**config.mk**
```make
export PLATFORM = asap7
export DESIGN_NAME = lane_stream_mux
export DESIGN_NICKNAME = d
export VERILOG_FILES = /design/src/rtl/lane_stream_mux_pkg.sv /design/src/rtl/lane_stream_mux_rr_arbiter.sv /design/src/rtl/lane_stream_mux.sv
export SDC_FILE = /design/constraint.sdc
export NUM_CORES = 1
export LEC_CHECK = 0
export ABC_AREA = 0
export BUFFER_PORTS_ARGS = -buffer_cell BUFx2_ASAP7_75t_R
export CAP_MARGIN = 20
export CORE_ASPECT_RATIO = 0.9
export CORE_MARGIN = 1.2
export CORE_UTILIZATION = 41
export CORNER = BC
export CTS_CLUSTER_SIZE = 25
export DETAILED_ROUTE_END_ITERATION = 8
export PLACE_DENSITY = 0.68
export RECOVER_POWER = 100
export SLEW_MARGIN = 10
export SYNTH_ARGS = -nofsm -noshare
export SYNTH_HDL_FRONTEND = slang
export SYNTH_SLANG_ARGS = --single-unit
```
**constraint.sdc**
```tcl
# times in ps, capacitances in fF
create_clock -name clk -period 238 [get_ports clk]
set_clock_uncertainty 5 [all_clocks]
set_input_delay 35.7 -clock clk [delete_from_list [all_inputs] [get_ports clk]]
set_output_delay 35.7 -clock clk [all_outputs]
set_load 2 [all_outputs]
```
**src/rtl/lane_stream_mux_pkg.sv**
```systemverilog
// Shared definitions for the lane stream multiplexer family: mode encodings
// and a constant-evaluable ceil(log2) helper for sizing index ports.
package lane_stream_mux_pkg;

  typedef enum logic {
    MODE_FIXED = 1'b0,
    MODE_RR    = 1'b1
  } mode_e;

  function automatic int unsigned clog2(input int unsigned n);
    int unsigned r;
    r = 0;
    for (int unsigned i = 0; i < 32; i++) begin
      if ((32'd1 << i) < n) r = i + 1;
    end
    return r;
  endfunction

endpackage

```
**src/rtl/lane_stream_mux_rr_arbiter.sv**
```systemverilog
// Combinational round-robin arbiter: first requester found scanning from ptr
// upward with wrap, for any channel count (not just powers of two).
module rr_arbiter
  import lane_stream_mux_pkg::*;
#(
  parameter int unsigned CHANNELS = 4,
  parameter int unsigned SEL_W    = clog2(CHANNELS)
) (
  input  logic [CHANNELS-1:0] req_i,
  input  logic [SEL_W-1:0]    ptr_i,
  output logic [SEL_W-1:0]    grant_o,
  output logic                grant_valid_o
);

  always_comb begin
    int unsigned idx;
    idx           = 0;
    grant_o       = '0;
    grant_valid_o = 1'b0;
    for (int unsigned k = 0; k < CHANNELS; k++) begin
      // Explicit wrap compare keeps non-power-of-two channel counts correct.
      idx = 32'(ptr_i) + k;
      if (idx >= CHANNELS) idx = idx - CHANNELS;
      if (!grant_valid_o && req_i[idx]) begin
        grant_o       = SEL_W'(idx);
        grant_valid_o = 1'b1;
      end
    end
  end

endmodule

```
**src/rtl/lane_stream_mux.sv**
```systemverilog
// Multiplexes CHANNELS valid/ready input streams onto one registered output,
// with fixed-select or round-robin channel choice selected at run time.
module lane_stream_mux
  import lane_stream_mux_pkg::*;
#(
  parameter int unsigned WIDTH    = 4,
  parameter int unsigned CHANNELS = 4,
  parameter int unsigned SEL_W    = clog2(CHANNELS)
) (
  input  logic                      clk,
  input  logic                      rst,
  input  logic                      mode,
  input  logic [SEL_W-1:0]          sel,
  input  logic [CHANNELS-1:0]       in_valid,
  input  logic [CHANNELS*WIDTH-1:0] in_data,
  output logic [CHANNELS-1:0]       in_ready,
  output logic                      out_valid,
  output logic [WIDTH-1:0]          out_data,
  output logic [SEL_W-1:0]          out_ch,
  input  logic                      out_ready
);

  logic             out_valid_q, out_valid_d;
  logic [WIDTH-1:0] out_data_q, out_data_d;
  logic [SEL_W-1:0] out_ch_q, out_ch_d;
  logic [SEL_W-1:0] ptr_q, ptr_d;

  logic             load;
  logic             is_rr;
  logic             fix_valid;
  logic [SEL_W-1:0] rr_grant;
  logic             rr_valid;
  logic [SEL_W-1:0] grant;
  logic             grant_valid;
  logic             xfer;

  rr_arbiter #(
    .CHANNELS(CHANNELS),
    .SEL_W   (SEL_W)
  ) u_arb (
    .req_i        (in_valid),
    .ptr_i        (ptr_q),
    .grant_o      (rr_grant),
    .grant_valid_o(rr_valid)
  );

  always_comb begin
    load        = !out_valid_q || out_ready;
    is_rr       = (mode_e'(mode) == MODE_RR);
    fix_valid   = (32'(sel) < CHANNELS) && in_valid[sel];
    grant       = is_rr ? rr_grant : sel;
    grant_valid = is_rr ? rr_valid : fix_valid;
    // A grant always implies the granted channel is valid, so load+grant is a transfer.
    xfer        = load && grant_valid && !rst;
    in_ready    = '0;
    if (xfer) in_ready[grant] = 1'b1;
  end

  always_comb begin
    out_valid_d = out_valid_q;
    out_data_d  = out_data_q;
    out_ch_d    = out_ch_q;
    ptr_d       = ptr_q;
    if (load) out_valid_d = xfer;
    if (xfer) begin
      out_data_d = in_data[grant*WIDTH +: WIDTH];
      out_ch_d   = grant;
      if (is_rr) ptr_d = (32'(grant) + 32'd1 == CHANNELS) ? '0 : grant + 1'b1;
    end
  end

  always_ff @(posedge clk or posedge rst) begin
    if (rst) begin
      out_valid_q <= 1'b0;
      out_data_q  <= '0;
      out_ch_q    <= '0;
      ptr_q       <= '0;
    end else begin
      out_valid_q <= out_valid_d;
      out_data_q  <= out_data_d;
      out_ch_q    <= out_ch_d;
      ptr_q       <= ptr_d;
    end
  end

  assign out_valid = out_valid_q;
  assign out_data  = out_data_q;
  assign out_ch    = out_ch_q;

endmodule

```
* Word-level counts from Yosys, hierarchy flattened *
Cells that the tools add are included.

operators by class
  equal/unequal tests = 1
  muxes and demuxes = 28
  bitwise operators = 0
  $add $sub $neg = 9
  multiply operators = 0
  $lt $le $gt $ge = 11
  reductions and logical operators = 13
  shift-type cells = 1
  divide/modulo/power cells = 0

operators by type and width
  operator                                                     number
  less-than comparator 32 x 3 -> 1 bit, second input constant  4
  two-way mux 32 bit                                           4
  >= comparator 32 x 3 -> 1 bit, second input constant         3
  subtractor 32 x 3 -> 32 bit, second input constant           3
  variable part select 16 x 5 -> 4 bit                         1
  two-way mux 2 bit                                            6
  two-way mux 1 bit                                            11
  binary-select mux 1 bit (select 2 bit)                       5
  adder 2 x 1 -> 3 bit, second input constant                  2
  adder 2 x 2 -> 3 bit, second input constant                  2
  logical AND 1 bit                                            6
  less-than comparator 2 x 3 -> 1 bit, second input constant   2
  logical NOT 1 bit                                            5
  two-way mux 4 bit                                            1
  subtractor 2 x 3 -> 4 bit, second input constant             1
  == test 3 bit, second input constant                         1
  >= comparator 2 x 3 -> 1 bit, second input constant          1
  adder 2 x 1 -> 2 bit, second input constant                  1
  demux 1 bit (select 2 bit)                                   1
  >= comparator 2 x 1 -> 1 bit, second input constant          1
  AND reduction 2 bit                                          1
  logical OR 1 bit                                             1

word-level totals
  output and inout port bits = 11
  bits in writable memories = 0
  memory bits (read-only) = 0
  memories = 0
  flip-flop bits (word level) = 9
  bits in latches = 0
  bits of input ports = 26

* Longest topological paths before layout *
Gate-level depths: netlist of the first run.

  depth after elaboration = 20
  gate-level depth with buffers = 9

* Modules after synthesis *
Synthesis of the first run repeated with hierarchy kept, for this count alone.

second synthesis, totals
  cells, all modules = 101
  area total of the unflattened synthesis = 12.131 um^2

by module, submodules not included
  module           cells each  area an instance (um^2)  times used
  lane_stream_mux  86          10.731                   1
  rr_arbiter       15          1.400                    1

* Worst setup path before layout of the first run *
OpenSTA, ideal clock, no wires.

  path kind = input to output
  from = input in_valid[2]
  to = output in_ready[1]
  arrival = 182.9 ps
  required time = 197.3 ps
  path slack = 14.4 ps
  cell stages on the path = 8
  buffers on the path = 2
  cells stage by stage = BUFx6f > OR2x2 > OR4x1 > OA211x2 > NAND3x2 > OR2x2 > BUFx6f > NOR2x1

on the way
  cells in the longest elaborated chain, start to end = 18
  elaborated cells on any way between the ends = 34
  classes of those cells = order compare: 2; mux: 23; reduce/logical: 9

ends and longest elaborated chain
  element                                                                                                           RTL line                          RTL
  start: declaration                                                                                                lane_stream_mux.sv:14             input logic [CHANNELS-1:0] in_valid,
  binary-select mux 1 bit (select 2 bit)                                                                            lane_stream_mux_rr_arbiter.sv:24  if (!grant_valid_o && req_i[idx]) begin
  two-way mux 1 bit (implied by the code)                                                                           lane_stream_mux_rr_arbiter.sv:24
  two-way mux 1 bit                                                                                                 lane_stream_mux_rr_arbiter.sv:24
  logical NOT 1 bit                                                                                                 lane_stream_mux_rr_arbiter.sv:24
  logical AND 1 bit                                                                                                 lane_stream_mux_rr_arbiter.sv:24
  two-way mux 1 bit                                                                                                 lane_stream_mux_rr_arbiter.sv:24
  logical NOT 1 bit                                                                                                 lane_stream_mux_rr_arbiter.sv:24
  logical AND 1 bit                                                                                                 lane_stream_mux_rr_arbiter.sv:24
  (+2 left out)                                                                                                     -
  logical AND 1 bit                                                                                                 lane_stream_mux_rr_arbiter.sv:24
  two-way mux 2 bit                                                                                                 lane_stream_mux_rr_arbiter.sv:24
  two-way mux 2 bit                                                                                                 lane_stream_mux.sv:51             grant = is_rr ? rr_grant : sel;
  less-than comparator 2 x 3 -> 1 bit (implied by the code) / >= comparator 2 x 1 -> 1 bit (equally long branches)  lane_stream_mux.sv:56             if (xfer) in_ready[grant] = 1'b1;
  logical AND 1 bit (implied by the code)                                                                           lane_stream_mux.sv:56
  two-way mux 1 bit (implied by the code)                                                                           lane_stream_mux.sv:56
  demux 1 bit (select 2 bit)                                                                                        lane_stream_mux.sv:56
  two-way mux 4 bit (*)                                                                                             lane_stream_mux.sv:56
  end: declaration                                                                                                  lane_stream_mux.sv:16             output logic [CHANNELS-1:0] in_ready,

Mark *: on every way between the ends. The rest lies on a longest branch, timed or not. The select of a mux whose other input is x is not followed.

* Final worst setup path of the first run *
  from = register ptr_q[1]
  to = output in_ready[3]

on the way
  cells in the longest elaborated chain, start to end = 20
  elaborated cells on any way between the ends = 47
  classes of those cells = add/sub: 7; order compare: 6; mux: 25; reduce/logical: 9

ends and longest elaborated chain
  element                                                                               RTL line               RTL
  start: declaration                                                                    lane_stream_mux.sv:26  logic [SEL_W-1:0] ptr_q, ptr_d;
  start signal: assignment                                                              lane_stream_mux.sv:82  ptr_q <= ptr_d;
  parallel branches: the longest is 19 deep, another holds subtractor 32 x 3 -> 32 bit  -
  two-way mux 4 bit (*)                                                                 lane_stream_mux.sv:56

Every way passes the cells marked *. The select of a mux whose other input is x is not followed.

==> flow_summary.yaml, run 1 <==
run_status:
  outcome: "finished with violations"
  violations_in_the_final_reports: "setup timing"
finish:
  area.growth.synth_to_final_pct: 44.4
  fin_cells: 211
  post_route_cells_drive_above_1_share_pct: 51.4
  postLayoutCellArea_um2: 19.1
  fillerInstances: 177
  net_count_final: 200
  num_antenna_cells: 0
  postLayoutCoreUtil_pct: 62.7
power:
  p_per_area_mw_per_mm2: 18600
  maximum_vdd_drop_v: 0.00402
  report.power.total_uw: 355
  leakagePower_nw: 10.5
yosys:
  synth_area_um2: 13.2
  synthXorXnorAreaFrac_pct: 1.21
  async_flop_share_pct: 100
  synth_simple_gate_area_share_pct: 31.1
  post-synth-top-area-cell: "DFFASRHQNx1_ASAP7_75t_R"
  synth_seq_area_share_pct: 25.8
  cell_with_the_most_instances_after_synthesis: "INVx1_ASAP7_75t_R"
  synth-adder-area-share_pct: 0
  postSynthCellCount: 108
  ys_ff_latch: 9
  yosys-top-cells-area: "DFFASRHQNx1_ASAP7_75t_R, INVx1_ASAP7_75t_R, AO21x1_ASAP7_75t_R, OA211x2_ASAP7_75t_R, AND2x2_ASAP7_75t_R"
  synth_compound_gate_area_share_pct: 30.3
  synth_comb_area_leader: "simple AND/OR/NAND/NOR gates"
  syn_area_per_cell_um2: 0.123
  ys_flop_type: "DFFASRHQNx1_ASAP7_75t_R"
  yosysWarningCount: 1
  synth_cell_type_count: 34
  synth.top_cell.area_share_pct: 25.8
  synth_top_cells_by_count: "INVx1_ASAP7_75t_R, DFFASRHQNx1_ASAP7_75t_R, AO21x1_ASAP7_75t_R"
placed_design:
  place_congestion: 0.488
  port-buffer-count: 36
  dpl-instance-area_um2: 17.9
  dp_hpwl_um: 253
  detailedPlace.worstSlack_ps: 4.48
  place_inst: 198
timing:
  final.hold.worst_slack_ps: 8.59
  finalHoldViolCount: 0
  setup_tns_after_final_layout_ps: -34.7
  tmin_final_ps: 249
  max-slew-margin-rel_pct: 90.6
  tightestPinTransition_ps: 29.9
  maxClockFrequency_mhz: 4010
  setup-violations-final: 4
  timing.final.max_slew_violations: 0
  rsz0062_at_grt: "true"
  layout_setup_ws_ps: -11.5
  final_critical_path_share_of_the_clock_period_pct: 105
setup_path:
  cp.arrival_ps: 209
  cp.required_ps: 197
  crit_fanout: 4
  worst_setup_end_kind: "output port"
  kind_of_start_point_of_the_critical_path: "flip-flop"
  critical_path_class: "reg -> out"
floorplanning:
  start_util_pct: 43.4
  fp.dieH_um: 7.79
  io_pins: 37
  die_x_um: 8.39
  floorplan.die_area_um2: 65.4
  core_region_area_um2: 30.5
  placementRows: 19
grt:
  global_route_wire_length_before_repair_um: 497
  grt_pass1_vias: 1213
  grt-ovfl-total: 0
  pin_count_of_the_biggest_net_entering_global_routing: 11
  globalRouteTotalUtil_pct: 6.07
worst_hold_path:
  min_path_type: "in -> reg"
cts:
  cts-buffers-inserted: 3
  clock-sinks: 9
  worst_setup_hold_path_clk_slew_ps: 14
  cts-htree-levels: 1
  clock_path_buffers: 2
  clock_latency_on_the_worst_skew_pair_ps: 29
  cts_tree: "built"
  cts_root_buf: "BUFx2_ASAP7_75t_R"
detailed_routing:
  drc_errors: 0
  drtIter0Drc: 13
  drt_first_pass_iters: 2
  viasPerCell: 5.64
  finalWirelength_um: 298
  route.detailed.wl_per_inst_um: 1.41
  final_antenna_violating_net_count: 0
  number_of_vias_in_the_routed_layout: 1191
run:
  cap_violations: 0
==> registers in the layout (all words and copies together) (netlist names) <==
| name | cells |
|---|---|
| out_ch | 2 |
| ptr_q | 2 |
| out_valid | 1 |
| out_data | 4 |
==> layout by cell type (no fill, tap or decap), types with 3 or more instances in the layout <==
master,Yosys,layout
BUFx2_ASAP7_75t_R,2,39
AND2x2_ASAP7_75t_R,6,6
AO21x1_ASAP7_75t_R,7,7
AOI21x1_ASAP7_75t_R,4,4
DFFASRHQNx1_ASAP7_75t_R,9,9
TIEHIx1_ASAP7_75t_R,1,9
BUFx3_ASAP7_75t_R,2,24
OR3x1_ASAP7_75t_R,4,4
OA211x2_ASAP7_75t_R,5,5
NAND2x1_ASAP7_75t_R,6,6
AND3x1_ASAP7_75t_R,5,5
INVx1_ASAP7_75t_R,19,19
OR4x1_ASAP7_75t_R,3,3
AOI211x1_ASAP7_75t_R,3,3
NOR2x1_ASAP7_75t_R,6,6
==> cell type report <==
type | instances | area [um2] | area share, %
well taps | 38 | 1.11 | 5.80
tie cells | 9 | 0.394 | 2.06
flip-flops and latches | 9 | 3.41 | 17.8
inverters | 20 | 0.889 | 4.65
repair buffers | 59 | 4.65 | 24.3
clock buffers | 4 | 0.292 | 1.53
multi-input cells | 72 | 8.37 | 43.8
==> kinds of logic after synthesis <==
logic type / after synthesis
buf+inv: 26
other cells: 1
compound gates: 30
simple gates: 41
xor+xnor: 1
flops: 9
==> worst max-delay path, stage by stage (launching register included) <==
cell,delay [ps]
DFFASRHQNx1_ASAP7_75t_R,47
BUFx2_ASAP7_75t_R,21
OR3x1_ASAP7_75t_R,12
AND4x1_ASAP7_75t_R,27
OA31x2_ASAP7_75t_R,27
OR2x6_ASAP7_75t_R,20
NOR2x1_ASAP7_75t_R,8
BUFx3_ASAP7_75t_R,14
==> layer usage <==
metal / routed length [um] / vias up / GRT usage (%)
M5: 29 / 0 / 2.90
M2: 109 / 605 / 13.1
M4: 28 / 29 / 2.52
M6: 0 / 0 / 0
M1: - / 488 / -
M3: 130 / 69 / 11.4
M7: 0 / - / 0
==> worst paths after layout <==
path	to	cells after the start	start	slack [ps]
worst max register to register	out_data[2]	8	ptr_q[1]	14
worst min-delay path	out_valid	2	out_ready	9
worst min register to register	out_valid	1	out_valid	36
worst max-delay path	in_ready[3]	7	ptr_q[1]	-11
max in group asynchronous	out_data[1]	3	rst	197
min in group asynchronous	ptr_q[1]	3	rst	18
==> power breakdown <==
group / switching (mW) / leakage [nW] / internal [mW]
Combinational: 0.103 / 9.27 / 0.115
Sequential: 0.0125 / 1.08 / 0.0815
Clock: 0.0205 / 0.174 / 0.0222
Total: 0.136 / 10.5 / 0.219
==> timing repair <==
action / in CTS / in global routing
setup buffers: 9 / 0
endpoints found under the setup margin: 4 / 4
hold buffers: 0 / 0
gates resized for setup: 5 / 0
pin swaps: 11 / 5
Note: power is estimated with default switching activity, not from simulation.
==> run 2, diff against run 1 <==
- BUFFER_PORTS_ARGS: -buffer_cell BUFx2_ASAP7_75t_R -> not set
- CAP_MARGIN: 20 -> 15
- DONT_BUFFER_PORTS: not set -> 1
- GPL_TIMING_DRIVEN: not set -> 0
- PLACE_DENSITY: 0.68 -> not set
==> run 2 against run 1 <==
Fmax up 4.3%. Utilization down 7.4 points. Wire length down 1.7%. The flow still finishes with violations (setup timing).
==> flow_summary.yaml, run 2 (synthesis results as in run 1) <==
run_status:
  outcome: "finished with violations"
  violations_in_the_final_reports: "setup timing"
cts:
  cts_tree: "built"
  clock_latency_on_the_worst_skew_pair_ps: 29
  clock-sinks: 9
  worst_setup_hold_path_clk_slew_ps: 14
  cts_root_buf: "BUFx2_ASAP7_75t_R"
  cts-htree-levels: 1
  cts-buffers-inserted: 3
  clock_path_buffers: 2
timing:
  maxClockFrequency_mhz: 4180
  layout_setup_ws_ps: -1.25
  final_critical_path_share_of_the_clock_period_pct: 101
  max-slew-margin-rel_pct: 82.0
  rsz0062_at_grt: "true"
  setup-violations-final: 2
  tmin_final_ps: 239
  tightestPinTransition_ps: 57.7
  timing.final.max_slew_violations: 0
  finalHoldViolCount: 0
setup_path:
  crit_path_start: "ptr_q[1]"
  kind_of_start_point_of_the_critical_path: "flip-flop"
  critical_path.n_buffers_inverters: 2
  critPathSlowestCell: "DFFASRHQNx1_ASAP7_75t_R"
  cp.required_ps: 197
  cp_slowest_stage_delay_ps: 40
  crit_fanout: 3
  critical_path_class: "reg -> out"
  cp.arrival_ps: 199
  worst_r2r_startpoint: "ptr_q[1]"
  path_cells: "BUFx3, INVx3, AO211x2, AND4x1, OA31x2, OR2x6, NOR2x2"
  critical-path-top-delay-family: "simple AND/OR/NAND/NOR gates"
  worst_setup_end_kind: "output port"
power:
  maximum_vdd_drop_v: 0.00541
  leakagePower_nw: 9.10
  p_per_area_mw_per_mm2: 21200
  report.power.total_uw: 357
placed_design:
  place_congestion: 0.479
  dp_hpwl_um: 232
  detailedPlace.worstSlack_ps: 4.09
  port-buffer-count: 0
floorplanning:
  core_region_area_um2: 30.5
  start_util_pct: 43.4
  io_pins: 37
  fp.dieH_um: 7.79
  die_x_um: 8.39
  floorplan.die_area_um2: 65.4
  placementRows: 19
detailed_routing:
  route.detailed.wl_per_inst_um: 1.68
  drt_first_pass_iters: 2
  number_of_vias_in_the_routed_layout: 1056
  finalWirelength_um: 293
  viasPerCell: 6.07
  final_antenna_violating_net_count: 0
  drc_errors: 0
  drtIter0Drc: 14
finish:
  net_count_final: 163
  commonest_non_fill_non_tap_cell_in_the_layout: "INVx1_ASAP7_75t_R"
  num_antenna_cells: 0
  number_of_flip_flops_under_the_largest_register_name: 4
  post_route_cells_drive_above_1_share_pct: 41.2
  area.growth.synth_to_final_pct: 27.4
  layout_common_cells: "INVx1_ASAP7_75t_R, BUFx3_ASAP7_75t_R, DFFASRHQNx1_ASAP7_75t_R, TIEHIx1_ASAP7_75t_R, BUFx2_ASAP7_75t_R"
grt:
  global_route_wire_length_before_repair_um: 459
  pin_count_of_the_biggest_net_entering_global_routing: 11
  globalRouteTotalUtil_pct: 5.71
  grt-ovfl-total: 0
  grt_pass1_vias: 1035
run:
  cap_violations: 0
worst_hold_path:
  min_path_type: "in -> reg"
  hold_path.startpoint: "in_data[9]"
==> run 2: what timing repair did <==
item | in CTS | in global routing
pin swaps | 6 | 2
endpoints found under the hold margin | 1 | 6
hold buffers | 1 | 1
endpoints found under the setup margin | 4 | 5
gates resized for setup | 6 | 2
setup buffers | 12 | 3
==> run 2: area by class of cell <==
type                            count  area [um2]
Fill cell                         185        13.6
Tie cell                            9       0.394
Inverter                           20       0.904
Sequential cell                     9        3.41
Tap cell                           38        1.11
Timing Repair Buffer               17        1.47
Clock buffer                        4       0.452
Multi-Input combinational cell     72        8.66
Buffer                              5       0.467
==> run 2: through the flow <==
stage | hold WS (ps) | area [um2] | utilization, % | std cells | TNS (ps)
after floorplan | 26.4 | 13.6 | - | 116 | 0
after global placement | 26.6 | 14.7 | 48.2 | 154 | 0
after detailed placement | 26.8 | 14.7 | 48.2 | 154 | 0
after CTS | 0.215 | 16.4 | 53.9 | 170 | -2.51
after global routing | 4.28 | 16.9 | 55.4 | 174 | -28.7
final | 5.79 | 16.9 | 55.4 | 174 | -2.25
==> run 2: routing by layer <==
| metal | track usage (%) | part of all wire (%) | vias to the layer above | wire (um) |
|---|---|---|---|---|
| M7 | 0 | 0 | - | 0 |
| M5 | 3.37 | 12 | 0 | 36 |
| M3 | 10.7 | 43 | 65 | 125 |
| M6 | 0 | 0 | 0 | 0 |
| M1 | - | - | 414 | - |
| M2 | 11.6 | 36 | 550 | 105 |
| M4 | 2.65 | 8.5 | 27 | 25 |
==> run 2: worst reg2reg max path, delay by kind of cell (launching register included) <==
family          cells  stage delay, ps
compound gates      2              43
simple gates        4              87
buf+inv             3              50
flops               1              40
==> run 2: power breakdown <==
part | switching [mW] | internal (mW) | total [mW]
registers | 0.00968 | 0.0814 | 0.0911
clock network | 0.0213 | 0.0450 | 0.0663
logic | 0.103 | 0.0966 | 0.200
==> run 2: final timing paths <==
path                                to  slack [ps]  cells after the start
max                        in_ready[3]          -1                      7
min                        out_data[1]           6                      2
max reg2reg                out_data[2]           9                      9
min reg2reg                  out_valid          36                      1
max in group asynchronous     ptr_q[0]         204                      2
min in group asynchronous     ptr_q[1]          12                      2
